Note: the PDK is modified. The flow below ran on ASAP7 with modified .lib files, in which the cells' delays, pin capacitances and power were randomly rescaled. The results are therefore not those of the original ASAP7. The other PDK files (.lef, .gds, wire RC) are unchanged.

===== config.mk =====
export PLATFORM = asap7
export DESIGN_NAME = card_dealer
export DESIGN_NICKNAME = d
export VERILOG_FILES = /design/src/rtl/card_dealer.sv
export SDC_FILE = /design/constraint.sdc
export NUM_CORES = 1
export LEC_CHECK = 0
export ABC_AREA = 1
export BUFFER_PORTS_ARGS = -buffer_cell BUFx3_ASAP7_75t_R
export CORE_MARGIN = 1.5
export CORE_UTILIZATION = 55
export CORNER = WC
export CTS_CLUSTER_SIZE = 8
export DETAILED_ROUTE_END_ITERATION = 8
export PLACE_DENSITY = 0.84
export SLEW_MARGIN = 20
export SYNTH_ARGS = -nofsm -noshare
export SYNTH_HDL_FRONTEND = slang
export SYNTH_SLANG_ARGS = --single-unit
export WC_NLDM_LIB_FILES = /design/modified/asap7sc7p5t_AO_RVT_SS_nldm_211120.lib /design/modified/asap7sc7p5t_INVBUF_RVT_SS_nldm_220122.lib /design/modified/asap7sc7p5t_OA_RVT_SS_nldm_211120.lib /design/modified/asap7sc7p5t_SIMPLE_RVT_SS_nldm_211120.lib /design/modified/asap7sc7p5t_SEQ_RVT_SS_nldm_220123.lib

===== constraint.sdc =====
# times in ps, capacitances in fF
create_clock -name clk -period 1180 [get_ports clk]
set_clock_uncertainty 15 [all_clocks]
set_input_delay 59 -clock clk [delete_from_list [all_inputs] [get_ports clk]]
set_output_delay 59 -clock clk [all_outputs]
set_load 5 [all_outputs]

===== src/rtl/card_dealer.sv =====
// 52-card deck controller: never-repeating draws from a used-card bitmap, two-way request arbitration.
// Optional build macro DETERMINISTIC_DECK_EN: every draw starts at index 0 (lowest unused card).
module card_dealer #(
    parameter int          DECK_SIZE = 52,
    parameter logic [15:0] LFSR_SEED = 16'hACE1
) (
    input  logic       clk,
    input  logic       reset,
    input  logic       dealerReq,
    input  logic       playerReq,
    input  logic       shuffleReq,
    output logic       cardValid,
    output logic       cardToDealer,
    output logic [3:0] cardRank,
    output logic [1:0] cardSuit,
    output logic [5:0] cardsLeft,
    output logic       deckEmpty,
    output logic       busy
);

    localparam logic [5:0] FULL_DECK = 6'(DECK_SIZE);
    localparam logic [5:0] LAST_IDX  = 6'(DECK_SIZE - 1);

    typedef enum logic [1:0] {S_IDLE, S_SHUFFLE, S_SEARCH, S_DELIVER} state_t;

    state_t                state, state_next;
    logic [DECK_SIZE-1:0]  used;
    logic [5:0]            idx, start_idx, left;
    logic [15:0]           lfsr;
    logic                  last_grant, grant_dealer, grant_dealer_next;
    logic                  take, hit;
    logic [3:0]            rank_q, idx_rank;
    logic [1:0]            suit_q, idx_suit;

`ifdef DETERMINISTIC_DECK_EN
    assign start_idx = '0;
`else
    // Fold 52..63 back onto 40..51 so every LFSR value maps to a card.
    assign start_idx = (lfsr[5:0] < FULL_DECK) ? lfsr[5:0] : lfsr[5:0] - 6'd12;
`endif

    always_comb begin
        idx_suit = 2'd0;
        idx_rank = 4'(idx + 6'd1);
        if (idx >= 6'd39) begin
            idx_suit = 2'd3;
            idx_rank = 4'(idx - 6'd38);
        end else if (idx >= 6'd26) begin
            idx_suit = 2'd2;
            idx_rank = 4'(idx - 6'd25);
        end else if (idx >= 6'd13) begin
            idx_suit = 2'd1;
            idx_rank = 4'(idx - 6'd12);
        end
    end

    always_comb begin
        state_next        = state;
        grant_dealer_next = grant_dealer;
        take              = 1'b0;
        hit               = 1'b0;
        case (state)
            S_IDLE: begin
                if (shuffleReq) begin
                    state_next = S_SHUFFLE;
                end else if ((dealerReq || playerReq) && !deckEmpty) begin
                    take       = 1'b1;
                    state_next = S_SEARCH;
                    if (dealerReq && playerReq) grant_dealer_next = ~last_grant;
                    else                        grant_dealer_next = dealerReq;
                end
            end
            S_SHUFFLE: state_next = S_IDLE;
            S_SEARCH: begin
                hit = ~used[idx];
                if (hit) state_next = S_DELIVER;
            end
            S_DELIVER: state_next = S_IDLE;
            default:   state_next = S_IDLE;
        endcase
    end

    always_ff @(posedge clk) begin
        if (reset) begin
            state        <= S_IDLE;
            used         <= '0;
            left         <= FULL_DECK;
            lfsr         <= LFSR_SEED;
            last_grant   <= 1'b0;
            grant_dealer <= 1'b0;
            idx          <= '0;
            rank_q       <= '0;
            suit_q       <= '0;
        end else begin
            state        <= state_next;
            lfsr         <= {1'b0, lfsr[15:1]} ^ (lfsr[0] ? 16'hB400 : 16'h0000);
            grant_dealer <= grant_dealer_next;
            if (take) begin
                last_grant <= grant_dealer_next;
                idx        <= start_idx;
            end
            if (state == S_SHUFFLE) begin
                used <= '0;
                left <= FULL_DECK;
            end
            if (state == S_SEARCH) begin
                if (hit) begin
                    used[idx] <= 1'b1;
                    left      <= left - 6'd1;
                    rank_q    <= idx_rank;
                    suit_q    <= idx_suit;
                end else begin
                    idx <= (idx == LAST_IDX) ? '0 : idx + 6'd1;
                end
            end
        end
    end

    // Gated by reset so a reset landing in the delivery cycle suppresses the pulse.
    assign cardValid    = (state == S_DELIVER) && !reset;
    assign cardToDealer = grant_dealer;
    assign cardRank     = rank_q;
    assign cardSuit     = suit_q;
    assign cardsLeft    = left;
    assign deckEmpty    = (left == '0);
    assign busy         = (state != S_IDLE);

endmodule


===== asap7_excerpts/config.mk =====
# Excerpt of asap7/config.mk
# A value set with ?= is a default, which the design's own settings replace.
export DONT_USE_CELLS          = *x1p*_ASAP7* *xp*_ASAP7*
export DONT_USE_CELLS          += SDF* ICG*
export PLACE_DENSITY ?= 0.60
export MIN_ROUTING_LAYER       ?= M2
export MIN_CLK_ROUTING_LAYER   ?= M4
export MAX_ROUTING_LAYER       ?= M7

===== asap7_excerpts/tech.lef =====
# Excerpt of asap7/lef/asap7_tech_1x_201209.lef
LAYER M2
  TYPE ROUTING ;
  DIRECTION HORIZONTAL ;
  WIDTH 0.018 ;
  PITCH 0.045 0.036 ;
END M2
LAYER M3
  TYPE ROUTING ;
  DIRECTION VERTICAL ;
  PITCH 0.036 ;
  WIDTH 0.018 ;
END M3
LAYER M4
  TYPE ROUTING ;
  DIRECTION HORIZONTAL ;
  PITCH 0.048 ;
  WIDTH 0.024 ;
END M4
LAYER M5
  TYPE ROUTING ;
  DIRECTION VERTICAL ;
  PITCH 0.048 ;
  WIDTH 0.024 ;
END M5
LAYER M6
  TYPE ROUTING ;
  DIRECTION HORIZONTAL ;
  PITCH 0.064 ;
  WIDTH 0.032 ;
END M6
LAYER M7
  TYPE ROUTING ;
  DIRECTION VERTICAL ;
  PITCH 0.064 ;
  WIDTH 0.032 ;
  TYPE ROUTING ;
  DIRECTION VERTICAL ;
END M7
# Excerpt of asap7/lef/asap7sc7p5t_28_R_1x_220121a.lef
SITE asap7sc7p5t
  CLASS CORE ;
  SIZE 0.054 BY 0.270 ;
END asap7sc7p5t

===== asap7_excerpts/setRC.tcl =====
# Excerpt of asap7/setRC.tcl
# kohm/um and fF/um, for estimates until the routed wires are extracted.
set_layer_rc -layer M2 -resistance 4.62311E-02 -capacitance 1.84542E-01
set_layer_rc -layer M3 -resistance 3.63251E-02 -capacitance 1.53955E-01
set_layer_rc -layer M4 -resistance 2.03083E-02 -capacitance 1.89434E-01
set_layer_rc -layer M5 -resistance 1.93005E-02 -capacitance 1.71593E-01
set_layer_rc -layer M6 -resistance 1.18619E-02 -capacitance 1.76146E-01
set_layer_rc -layer M7 -resistance 1.25311E-02 -capacitance 1.47030E-01
set_wire_rc -signal -resistance 3.23151E-02 -capacitance 1.73323E-01
set_wire_rc -clock -resistance 5.13971E-02 -capacitance 1.44549E-01

===== asap7_excerpts/modified/cells.lib =====
/* modified .lib (not the original values) */
/* Excerpt of the modified library that the flow read. Cells: for some kinds of gate, the type with
   the most instances after synthesis. Some cells of the worst setup path after synthesis are
   included. Delay tables are given for some arcs of that path, cut to the rows and columns near its
   slews and loads. Of an arc's conditions, only those that set its delay on the path are kept.
   Further tables are examples, with their first few index points only. Units and nominal
   conditions, the same in each file, are given once. Everything else is left out. */
/* /design/modified/asap7sc7p5t_AO_RVT_SS_nldm_211120.lib (modified) */
library (asap7sc7p5t_AO_RVT_SS_nldm_211120) {
  delay_model : table_lookup;
  capacitive_load_unit (1,ff);
  leakage_power_unit : "1pW";
  time_unit : "1ps";
  voltage_unit : "1V";
  nom_voltage : 0.63;
  lu_table_template (delay_template_7x7_x1) {
    variable_1 : input_net_transition;
    variable_2 : total_output_net_capacitance;
  }
  power_lut_template (power_template_7x7_x1) {
    variable_1 : input_transition_time;
    variable_2 : total_output_net_capacitance;
  }
  cell (AOI21x1_ASAP7_75t_R) {
    area : 0.11664;
    leakage_power () {
      value : 4124;
    }
    pin (Y) {
      direction : output;
      function : "(!A1 * !B) + (!A2 * !B)";
      timing () {
        related_pin : "A1";
        timing_sense : negative_unate;
        timing_type : combinational;
        cell_rise (delay_template_7x7_x1) {
          index_1 ("5, 10, 20");
          index_2 ("0.36, 0.72");
          values ( \
            "16.6214, 20.0137", \
            "18.2621, 21.6791", \
            "21.3671, 24.951" \
          );
        }
      }
      internal_power () {
        related_pin : "B";
        when : "(!A1 * !A2)";
        rise_power (power_template_7x7_x1) {
          index_1 ("5, 10, 20");
          index_2 ("0.36, 0.72, 1.44");
          values ( \
            "0.152496, 0.154363, 0.156179", \
            "0.149867, 0.150858, 0.153428", \
            "0.146834, 0.147809, 0.148945" \
          );
        }
      }
    }
    pin (A1) {
      direction : input;
      capacitance : 1.10151;
    }
    pin (A2) {
      direction : input;
      capacitance : 0.947327;
    }
    pin (B) {
      direction : input;
      capacitance : 1.14099;
    }
  }
}
/* /design/modified/asap7sc7p5t_INVBUF_RVT_SS_nldm_220122.lib (modified) */
library (asap7sc7p5t_INVBUF_RVT_SS_nldm_211120) {
  lu_table_template (delay_template_7x7_x1) {
    variable_1 : input_net_transition;
    variable_2 : total_output_net_capacitance;
  }
  cell (BUFx2_ASAP7_75t_R) {
    area : 0.0729;
    leakage_power () {
      value : 2677.98;
    }
    pin (Y) {
      direction : output;
      function : "A";
    }
    pin (A) {
      direction : input;
      capacitance : 0.51663;
    }
  }
  cell (BUFx3_ASAP7_75t_R) {
    area : 0.08748;
    pin (Y) {
      direction : output;
      function : "A";
      timing () {
        related_pin : "A";
        timing_sense : positive_unate;
        timing_type : combinational;
        cell_rise (delay_template_7x7_x1) {
          index_1 ("10, 20, 40");
          index_2 ("1.44, 2.88, 5.76");
          values ( \
            "18.0063, 20.9006, 26.0628", \
            "20.9002, 23.7754, 28.9304", \
            "26.0634, 28.9717, 34.1035" \
          );
        }
      }
    }
    pin (A) {
      direction : input;
      capacitance : 0.599461;
    }
  }
  cell (INVx1_ASAP7_75t_R) {
    area : 0.04374;
    leakage_power () {
      value : 1485.03;
    }
    pin (Y) {
      direction : output;
      function : "!A";
    }
    pin (A) {
      direction : input;
      capacitance : 0.630855;
    }
  }
  cell (INVx2_ASAP7_75t_R) {
    area : 0.05832;
    pin (Y) {
      direction : output;
      function : "!A";
      timing () {
        related_pin : "A";
        timing_sense : negative_unate;
        timing_type : combinational;
        cell_rise (delay_template_7x7_x1) {
          index_1 ("10, 20, 40, 80, 160");
          index_2 ("1.44, 2.88, 5.76");
          values ( \
            "13.4604, 19.3117, 30.7315", \
            "17.7489, 23.8481, 35.2625", \
            "23.4977, 32.0328, 44.4823", \
            "31.0419, 42.8665, 60.3969", \
            "40.6329, 56.7264, 81.1242" \
          );
        }
      }
    }
    pin (A) {
      direction : input;
      capacitance : 1.2092;
    }
  }
}
/* /design/modified/asap7sc7p5t_OA_RVT_SS_nldm_211120.lib (modified) */
library (asap7sc7p5t_OA_RVT_SS_nldm_211120) {
  lu_table_template (delay_template_7x7_x1) {
    variable_1 : input_net_transition;
    variable_2 : total_output_net_capacitance;
  }
  cell (OAI21x1_ASAP7_75t_R) {
    area : 0.11664;
    leakage_power () {
      value : 2405.6;
    }
    pin (Y) {
      direction : output;
      function : "(!A1 * !A2) + (!B)";
      timing () {
        related_pin : "A2";
        timing_sense : negative_unate;
        timing_type : combinational;
        cell_fall (delay_template_7x7_x1) {
          index_1 ("40, 80");
          index_2 ("2.88, 5.76");
          values ( \
            "28.0001, 40.0005", \
            "35.8662, 49.5352" \
          );
        }
      }
    }
    pin (A1) {
      direction : input;
      capacitance : 0.904851;
    }
    pin (A2) {
      direction : input;
      capacitance : 0.769443;
    }
    pin (B) {
      direction : input;
      capacitance : 1.02745;
    }
  }
}
/* /design/modified/asap7sc7p5t_SIMPLE_RVT_SS_nldm_211120.lib (modified) */
library (asap7sc7p5t_SIMPLE_RVT_SS_nldm_211120) {
  lu_table_template (delay_template_7x7_x1) {
    variable_1 : input_net_transition;
    variable_2 : total_output_net_capacitance;
  }
  power_lut_template (power_template_7x7_x1) {
    variable_1 : input_transition_time;
    variable_2 : total_output_net_capacitance;
  }
  cell (AND3x1_ASAP7_75t_R) {
    area : 0.08748;
    leakage_power () {
      value : 2849.74;
    }
    pin (Y) {
      direction : output;
      function : "(A * B * C)";
      timing () {
        related_pin : "A";
        timing_sense : positive_unate;
        timing_type : combinational;
        cell_rise (delay_template_7x7_x1) {
          index_1 ("10, 20");
          index_2 ("0.72, 1.44");
          values ( \
            "28.8828, 33.916", \
            "31.2909, 36.339" \
          );
        }
      }
    }
    pin (A) {
      direction : input;
      capacitance : 0.411501;
    }
    pin (B) {
      direction : input;
      capacitance : 0.38335;
    }
    pin (C) {
      direction : input;
      capacitance : 0.382757;
    }
  }
  cell (NAND2x1_ASAP7_75t_R) {
    area : 0.08748;
    leakage_power () {
      value : 1325.87;
    }
    pin (Y) {
      direction : output;
      function : "(!A) + (!B)";
      timing () {
        related_pin : "B";
        timing_sense : negative_unate;
        timing_type : combinational;
        cell_rise (delay_template_7x7_x1) {
          index_1 ("20, 40");
          index_2 ("1.44, 2.88, 5.76");
          values ( \
            "16.7398, 23.9002, 37.9181", \
            "22.0408, 29.4169, 43.3712" \
          );
        }
      }
      internal_power () {
        related_pin : "B";
        rise_power (power_template_7x7_x1) {
          index_1 ("5, 10");
          index_2 ("0.72, 1.44");
          values ( \
            "0.106835, 0.110177", \
            "0.102448, 0.106632" \
          );
        }
      }
    }
    pin (A) {
      direction : input;
      capacitance : 0.813911;
    }
    pin (B) {
      direction : input;
      capacitance : 0.813511;
    }
  }
  cell (NOR2x1_ASAP7_75t_R) {
    area : 0.08748;
    leakage_power () {
      value : 2502.18;
    }
    pin (Y) {
      direction : output;
      function : "(!A * !B)";
      timing () {
        related_pin : "B";
        timing_sense : negative_unate;
        timing_type : combinational;
        cell_fall (delay_template_7x7_x1) {
          index_1 ("40, 80, 160");
          index_2 ("1.44, 2.88");
          values ( \
            "23.4795, 30.876", \
            "32.0508, 42.2011", \
            "44.0737, 58.3772" \
          );
        }
      }
    }
    pin (A) {
      direction : input;
      capacitance : 0.949607;
    }
    pin (B) {
      direction : input;
      capacitance : 0.965211;
    }
  }
  cell (OR3x1_ASAP7_75t_R) {
    area : 0.08748;
    leakage_power () {
      value : 1838.66;
    }
    pin (Y) {
      direction : output;
      function : "(A) + (B) + (C)";
      timing () {
        related_pin : "A";
        timing_sense : positive_unate;
        timing_type : combinational;
        cell_rise (delay_template_7x7_x1) {
          index_1 ("5, 10, 20");
          index_2 ("0.72, 1.44");
          values ( \
            "20.2133, 25.3341", \
            "22.0458, 27.1917", \
            "25.7002, 30.8189" \
          );
        }
      }
    }
    pin (A) {
      direction : input;
      capacitance : 0.52172;
    }
    pin (B) {
      direction : input;
      capacitance : 0.485358;
    }
    pin (C) {
      direction : input;
      capacitance : 0.485853;
    }
  }
  cell (XOR2x2_ASAP7_75t_R) {
    area : 0.16038;
    leakage_power () {
      value : 3851.09;
    }
    pin (Y) {
      direction : output;
      function : "(A * !B) + (!A * B)";
      timing () {
        related_pin : "A";
        timing_sense : negative_unate;
        timing_type : combinational;
        when : "B";
        cell_fall (delay_template_7x7_x1) {
          index_1 ("20, 40");
          index_2 ("1.44, 2.88, 5.76");
          values ( \
            "57.7686, 63.7722, 74.0883", \
            "65.012, 71.0322, 81.384" \
          );
        }
      }
    }
    pin (A) {
      direction : input;
      capacitance : 0.906563;
    }
    pin (B) {
      direction : input;
      capacitance : 0.964237;
    }
  }
}
/* /design/modified/asap7sc7p5t_SEQ_RVT_SS_nldm_220123.lib (modified) */
library (asap7sc7p5t_SEQ_RVT_SS_nldm_220123) {
  lu_table_template (delay_template_7x7) {
    variable_1 : input_net_transition;
    variable_2 : total_output_net_capacitance;
  }
  power_lut_template (passive_power_template_7x1) {
    variable_1 : input_transition_time;
  }
  cell (DFFHQNx1_ASAP7_75t_R) {
    area : 0.2916;
    leakage_power () {
      value : 3966.78;
    }
    pin (QN) {
      direction : output;
      function : "IQN";
      timing () {
        related_pin : "CLK";
        timing_sense : non_unate;
        timing_type : rising_edge;
        cell_fall (delay_template_7x7) {
          index_1 ("5, 10, 20");
          index_2 ("1.44, 2.88, 5.76, 11.52");
          values ( \
            "92.7018, 108.395, 131.243, 168.682", \
            "94.8721, 110.581, 133.435, 170.868", \
            "99.2147, 114.912, 137.776, 175.142" \
          );
        }
      }
    }
    pin (CLK) {
      direction : input;
      capacitance : 0.361777;
      internal_power () {
        when : "(!D * !QN)";
        fall_power (passive_power_template_7x1) {
          index_1 ("5, 10, 20");
          values ( \
            "0.279807, 0.278503, 0.275963" \
          );
        }
      }
    }
    pin (D) {
      direction : input;
      capacitance : 0.425028;
    }
    ff (IQN,IQNN) {
      clocked_on : "CLK";
      next_state : "!D";
    }
  }
}

Results with the modified .lib:
# Word-level counts from Yosys, hierarchy flattened
# Index checks and enable logic that the tools add are counted.
dict set report totals {
  reg_bits 90
  latchBits 0
  ram_bits 0
  mem_bits_ro 0
  out_inout_bits 16
  wordCells 79
  mem_count 0
}
dict set report classes {
  add_sub_neg 6
  mul 0
  div 0
  n_lt_le_gt_ge 6
  eq_ne 6
  n_shift 0
  muxes 35
  bitwise_logic 4
  n_reduce_logical 13
}
# operator count
set ops {}
lappend ops {{2-to-1 mux 52 bit} 4}
lappend ops {{bitwise OR 52 bit} 1}
lappend ops {{2-to-1 mux 6 bit} 8}
lappend ops {{2-to-1 mux 16 bit} 1}
lappend ops {{bitwise XOR 15 x 16 -> 16 bit} 1}
lappend ops {{2-to-1 mux 4 bit} 3}
lappend ops {{2-to-1 mux 1 bit} 11}
lappend ops {{2-to-1 mux 2 bit} 5}
lappend ops {{subtractor 4 bit, second input constant} 2}
lappend ops {{< comparator 6 x 7 -> 1 bit, second input constant} 1}
lappend ops {{adder 6 x 1 -> 6 bit, second input constant} 1}
lappend ops {{binary-select mux 1 bit (select 6 bit)} 1}
lappend ops {{demux 1 bit (select 6 bit)} 1}
lappend ops {{equality test 6 bit, second input constant} 1}
lappend ops {{greater-or-equal comparator 6 x 1 -> 1 bit, second input constant} 1}
lappend ops {{greater-or-equal comparator 6 x 4 -> 1 bit, second input constant} 1}
lappend ops {{greater-or-equal comparator 6 x 5 -> 1 bit, second input constant} 1}
lappend ops {{greater-or-equal comparator 6 bit, second input constant} 1}
lappend ops {{logical NOT 6 bit} 1}
lappend ops {{< comparator 6 bit, second input constant} 1}
lappend ops {{case mux 2 bit (3 select lines)} 1}
lappend ops {{subtractor 6 x 1 -> 6 bit, second input constant} 1}
lappend ops {{subtractor 6 x 4 -> 6 bit, second input constant} 1}
lappend ops {{equality test 2 bit, second input constant} 2}
lappend ops {{other kinds (12)} 18}

# Longest topological paths before layout
dict set report depth {
  ltp_word 9
  depth_mapped 15
  mapped_depth_nobuf 12
}

# Worst setup path before layout
# OpenSTA, ideal clock, no wires.
dict set report synth_path {
  kind {reg-to-reg}
  start {register idx[4]}
  end {register rank_q[0] (netlist: cardRank[0])}
  arrival_time_ps 455.4
  t_required_ps 1133.1
  setup_slack_ps 677.7
  path_stages_with_launch 11
  n_path_buf 1
  path_cell_list {DFFHQNx1 -> INVx2 -> NOR2x1 -> NAND2x1 -> OAI21x1 -> INVx2 -> OA21x2 -> XOR2x2 -> NAND2x2 -> AND3x1 -> BUFx3}
}
dict set report synth_via {
  elab_chain_cells 5
}
# element line_no
set synth_rtl {}
lappend synth_rtl {{start, declared} 28} ;# logic [5:0] idx, start_idx, left;
lappend synth_rtl {{start signal, assigned} 100} ;# idx <= start_idx;
lappend synth_rtl {{start signal, assigned} 113} ;# idx <= (idx == LAST_IDX) ? '0 : idx + 6'd1;
lappend synth_rtl {{binary-select mux 1 bit (select 6 bit)} 75} ;# hit = ~used[idx];
lappend synth_rtl {{2-to-1 mux 1 bit (not written as such)} 75}
lappend synth_rtl {{NOT 1 bit} 75}
lappend synth_rtl {{2-to-1 mux 1 bit} 62} ;# case (state)
lappend synth_rtl {{AND reduction 2 bit (no source line)} n/a}
lappend synth_rtl {{end signal, assigned} 110} ;# rank_q <= idx_rank;
lappend synth_rtl {{end, declared} 32} ;# logic [3:0] rank_q, idx_rank;
# Several ways; a longest one is shown, not always the timed one. The select of a mux whose other input is x is not followed.
# A chain may end at the register's enable or synchronous reset.

# Worst setup path after layout
dict set report layout_path {
  start {register idx[1]}
  end {register used[37]}
}
dict set report layout_via {
  elab_chain_cells 7
}
# element line_no
set layout_rtl {}
lappend layout_rtl {{< comparator 6 x 7 -> 1 bit (not written as such) / greater-or-equal comparator 6 x 1 -> 1 bit (equally long branches)} 108} ;# used[idx] <= 1'b1;
lappend layout_rtl {{logical AND 1 bit (not written as such)} 108}
lappend layout_rtl {{2-to-1 mux 1 bit (not written as such)} 108}
lappend layout_rtl {{demux 1 bit (select 6 bit)} 108}
lappend layout_rtl {{bitwise OR 52 bit (no source line)} n/a}
lappend layout_rtl {{2-to-1 mux 52 bit (*)} 107} ;# if (hit) begin
lappend layout_rtl {{2-to-1 mux 52 bit (*)} 106} ;# if (state == S_SEARCH) begin
lappend layout_rtl {{end signal, assigned} 86} ;# used <= '0;
lappend layout_rtl {{end signal, assigned} 103} ;# used <= '0;
lappend layout_rtl {{end signal, assigned by index} 108}
lappend layout_rtl {{end, declared} 27} ;# logic [DECK_SIZE-1:0] used;
# Mark *: on every way between the ends. The rest lies on a longest branch, timed or not. The select of a mux whose other input is x is not followed.

# The excerpt's cells in the synthesized netlist
# cell count area_um2
set synth_cells_by_type {}
lappend synth_cells_by_type {NAND2x1 133 11.635}
lappend synth_cells_by_type {DFFHQNx1 90 26.244}
lappend synth_cells_by_type {INVx1 90 3.937}
lappend synth_cells_by_type {NOR2x1 47 4.112}
lappend synth_cells_by_type {AOI21x1 37 4.316}
lappend synth_cells_by_type {OAI21x1 34 3.966}
lappend synth_cells_by_type {AND3x1 31 2.712}
lappend synth_cells_by_type {BUFx2 25 1.822}
lappend synth_cells_by_type {OR3x1 20 1.750}
lappend synth_cells_by_type {BUFx3 9 0.787}
lappend synth_cells_by_type {XOR2x2 8 1.283}
lappend synth_cells_by_type {INVx2 6 0.350}
lappend synth_cells_by_type {{types not in the excerpt (18)} 189 25.909}
lappend synth_cells_by_type {total 719 88.821}

# Worst setup path after synthesis, arc by arc
# OpenSTA, ideal clock, no wires.
dict set report synth_path_start {
  kind {reg-to-reg}
  launch_clock_arrival_ps 0.0
}
# cell arc edges input_transition_ps load_cap_fF arc_delay_ps
set synth_path_arcs {}
lappend synth_path_arcs {DFFHQNx1 CLK->QN rise->fall 0.0 4.85 121.9}
lappend synth_path_arcs {INVx2 A->Y fall->rise 87.9 3.94 50.9}
lappend synth_path_arcs {NOR2x1 B->Y rise->fall 62.0 2.22 33.0}
lappend synth_path_arcs {NAND2x1 B->Y fall->rise 33.8 4.41 35.1}
lappend synth_path_arcs {OAI21x1 A2->Y rise->fall 56.0 2.95 31.5}
lappend synth_path_arcs {INVx2 A->Y fall->rise 38.5 2.48 29.1}
lappend synth_path_arcs {OA21x2 B->Y rise->rise 33.9 1.65 37.2}
lappend synth_path_arcs {XOR2x2 A->Y rise->fall 20.4 1.68 58.9}
lappend synth_path_arcs {NAND2x2 B->Y fall->rise 26.6 0.41 11.8}
lappend synth_path_arcs {AND3x1 A->Y rise->rise 10.8 0.60 28.2}
lappend synth_path_arcs {BUFx3 A->Y rise->rise 16.4 0.43 17.8}
dict set report synth_capture {
  arrival_time_ps 455.4
  t_required_ps 1133.1
  setup_slack_ps 677.7
}

Results with the modified .lib:
==> metrics.csv <==
metric;value;unit
Synth Area per Inst;0.124;µm²
CTS tree;done;
Clock Path Buffers;2;
Worst-Skew Late Latency;72;ps
LEAKAGE;1690;nW
Vias/cell;6.98;
# port buffers;20;
cts bufs inserted;9;
CTS resizes;0;
Tmin final;718;ps
Final Cell Area;90.0;µm²
Area contributors post-synth;DFFHQNx1 (30%), NAND2x1 (13%), NAND2x2 (8.5%);
Req. time, crit path;1200;ps
fin worst setup slack;462;ps
# DRC;0;
CP endpoint kind;flop;
GRT Util Overall;0.0814;
Synth warnings;1;
synthesized area;88.8;µm²
achievable frequency;1390;MHz
H-tree depth;3;
# setup viols final;0;
Post-synth top cells;NAND2x1 (133), DFFHQNx1 (90), INVx1 (90), NAND2x2 (52), NOR2x1 (47);
register area share after synthesis;0.295;
Hold Crit Start;shuffleReq;
share of layout cells above drive strength 1;0.236;
dominant synthesized flop cell;DFFHQNx1;
final net count;712;
DR WL M4;127;µm
routability cong.;0.562;
clk sinks;90;
placed cell areas;88.3;µm²
Synth Net Count;724;
Hold Path Sink;state[0];
R2R Setup Slk;462;ps
aggregate routed wire length;1.57;mm
buffer count from post-CTS setup fixing;0;
post-DR wirelength/cell;1.96;µm
first-pass GRT wire length;2.62;mm
cell count after synthesis;719;
PwrDens;1280;mW/mm²
Rel. slew slack;0.191;
Die ar.;247;µm²
Core Area;158;µm²
crit start category;flop;
pre-CTS setup slack;480;ps
WHS Path Cells;4;
worst hold margin;8.74;ps
worst-path cell chain;BUFx2 -> NOR2x2 -> INVx2 -> OAI22x1 -> OAI21x1 -> NAND2x2 -> NOR2x2 -> AND2x4 -> NAND2x2 -> AOI21x1;
top-level port count;21;
Bufs and invs on worst path;2;
vias;5608;
Final Cycle Share;0.608;
clock slew at reported path FFs;29;ps
largest net degree at the start of global routing;43;
Critical-path top delay cell;NOR2x2;
Slew @ Worst Pin;259;ps
Initial Utilization;0.564;
Arr. time, crit path;738;ps
Critical R2R Capture;used[37];
status;finished, final reports clean;
Tightest Hold Check Type;input pin to flop;
R2R cell count;10;
post-DP HPWL;1.12;mm
wl on M2;614;µm
Yosys top cell by area;DFFHQNx1;
most frequent cell after synthesis;NAND2x1;
Crit Path Category;flop to flop;
Hold Fails Final Rpt;0;
Netlist cell types;30;
r2r startpoint;idx[1];
total negative slack;0;ps
number of global-route vias before repair;5385;
Top Metal Used;M5;
fin. max-slew vios;0;
critical path's top delay family;simple AND/OR/NAND/NOR gates;
Iter 0 DRT Violations;102;
Area growth syn-to-layout;1.35;%
max-cap viol count;0;
VDD IR max;0.531;mV
Tot Pwr;0.115;mW
Hold Buf Count CTS;0;
antenna-violating nets left;0;
n_diodes;0;
CTS root buf;BUFx4;
Critical Path Max Stage Delay;119;ps
total gr overflow;0;
std cell rows;46;
DRT Pass-1 Iters;4;
Post-synth ARST share;0;
flops & latches, synth;90;
RSZ-0062 raised after global routing;false;
crit path max fanout;40;
Die H;15.7;µm
top-area cell type share of the netlist area;0.295;
M3 routed WL;805;µm
Die Wd;15.7;µm
-- logic make-up after synthesis --
logic type             count (synthesis)  synth area share
AND/OR/NAND/NOR                      358             0.423
flip-flops                            90             0.295
buffers and inverters                148             0.113
XOR/XNOR                               9            0.0163
AO/OA/AOI/OAI                        114             0.153
-- metal layers --
layer | up-vias | GRT usage
M1 | 2214 | -
M3 | 282 | 0.168
M7 | - | 0
M4 | 40 | 0.0224
M6 | 0 | 0
M5 | 0 | 0.0122
M2 | 3072 | 0.190
-- where the power goes --
group          total, mW  leakage, nW  internal (mW)  switching, mW
Clock             0.0387         43.0         0.0174         0.0212
Sequential        0.0484          304         0.0458        0.00229
Combinational     0.0283         1340        0.00720         0.0198
-- worst max-delay path by stage --
stage,start,depth (start not counted),endpoint,slack (ps)
after floorplan,idx[4],10,cardRank[0],678
after global placement,idx[2],13,cardsLeft[1],443
after detailed placement,idx[0],11,cardsLeft[1],480
after CTS,idx[1],10,used[45],479
after global routing,idx[1],10,used[2],437
final,idx[1],10,used[37],462
-- area by class of cell --
cell class              count  area, µm²
clock buffers              13       1.56
clock inverters             3      0.175
fillers                   785       67.6
inverters                  99       4.58
multi-input cells         481       52.5
flip-flops and latches     90       26.3
well taps                  92       2.68
repair buffers             26       2.19
-- sequential cells by signal, summed over array words and instances (netlist names) --
signal / count
last_grant: 1
cardToDealer: 1
lfsr: 16
state: 2
used: 52
cardsLeft: 6
cardSuit: 2
idx: 6
cardRank: 4
-- worst register-to-register path, stage by stage (launching register included) --
cell      delay, ps
DFFHQNx2         98
BUFx2            84
NOR2x2          125
INVx2            64
OAI22x1          32
OAI21x1          31
NAND2x2          17
NOR2x2           24
AND2x4          108
NAND2x2          54
AOI21x1          29
-- cell usage in the layout, fill, tap and decap left out, drive strengths merged --
master and n:
BUF 39, AO21 10, OAI22 22, OR2 1
AOI21 37, OA21 9, NOR2 50, AND4 3
XNOR2 1, OR3 20, INV 102, AND2 37
OAI21 34, OA211 1, NAND3 31, AOI211 1
DFFHQN 90, XOR2 8, AND3 31, NAND2 185
-- metrics by stage --
step	cells	utilization
2_1_floorplan	719	-
3_3_place_gp	788	0.560
3_5_place_dp	788	0.560
4_1_cts	804	0.571
5_1_grt	804	0.571
6_report	804	0.571
No activity file was read; power rests on OpenSTA's default activity.
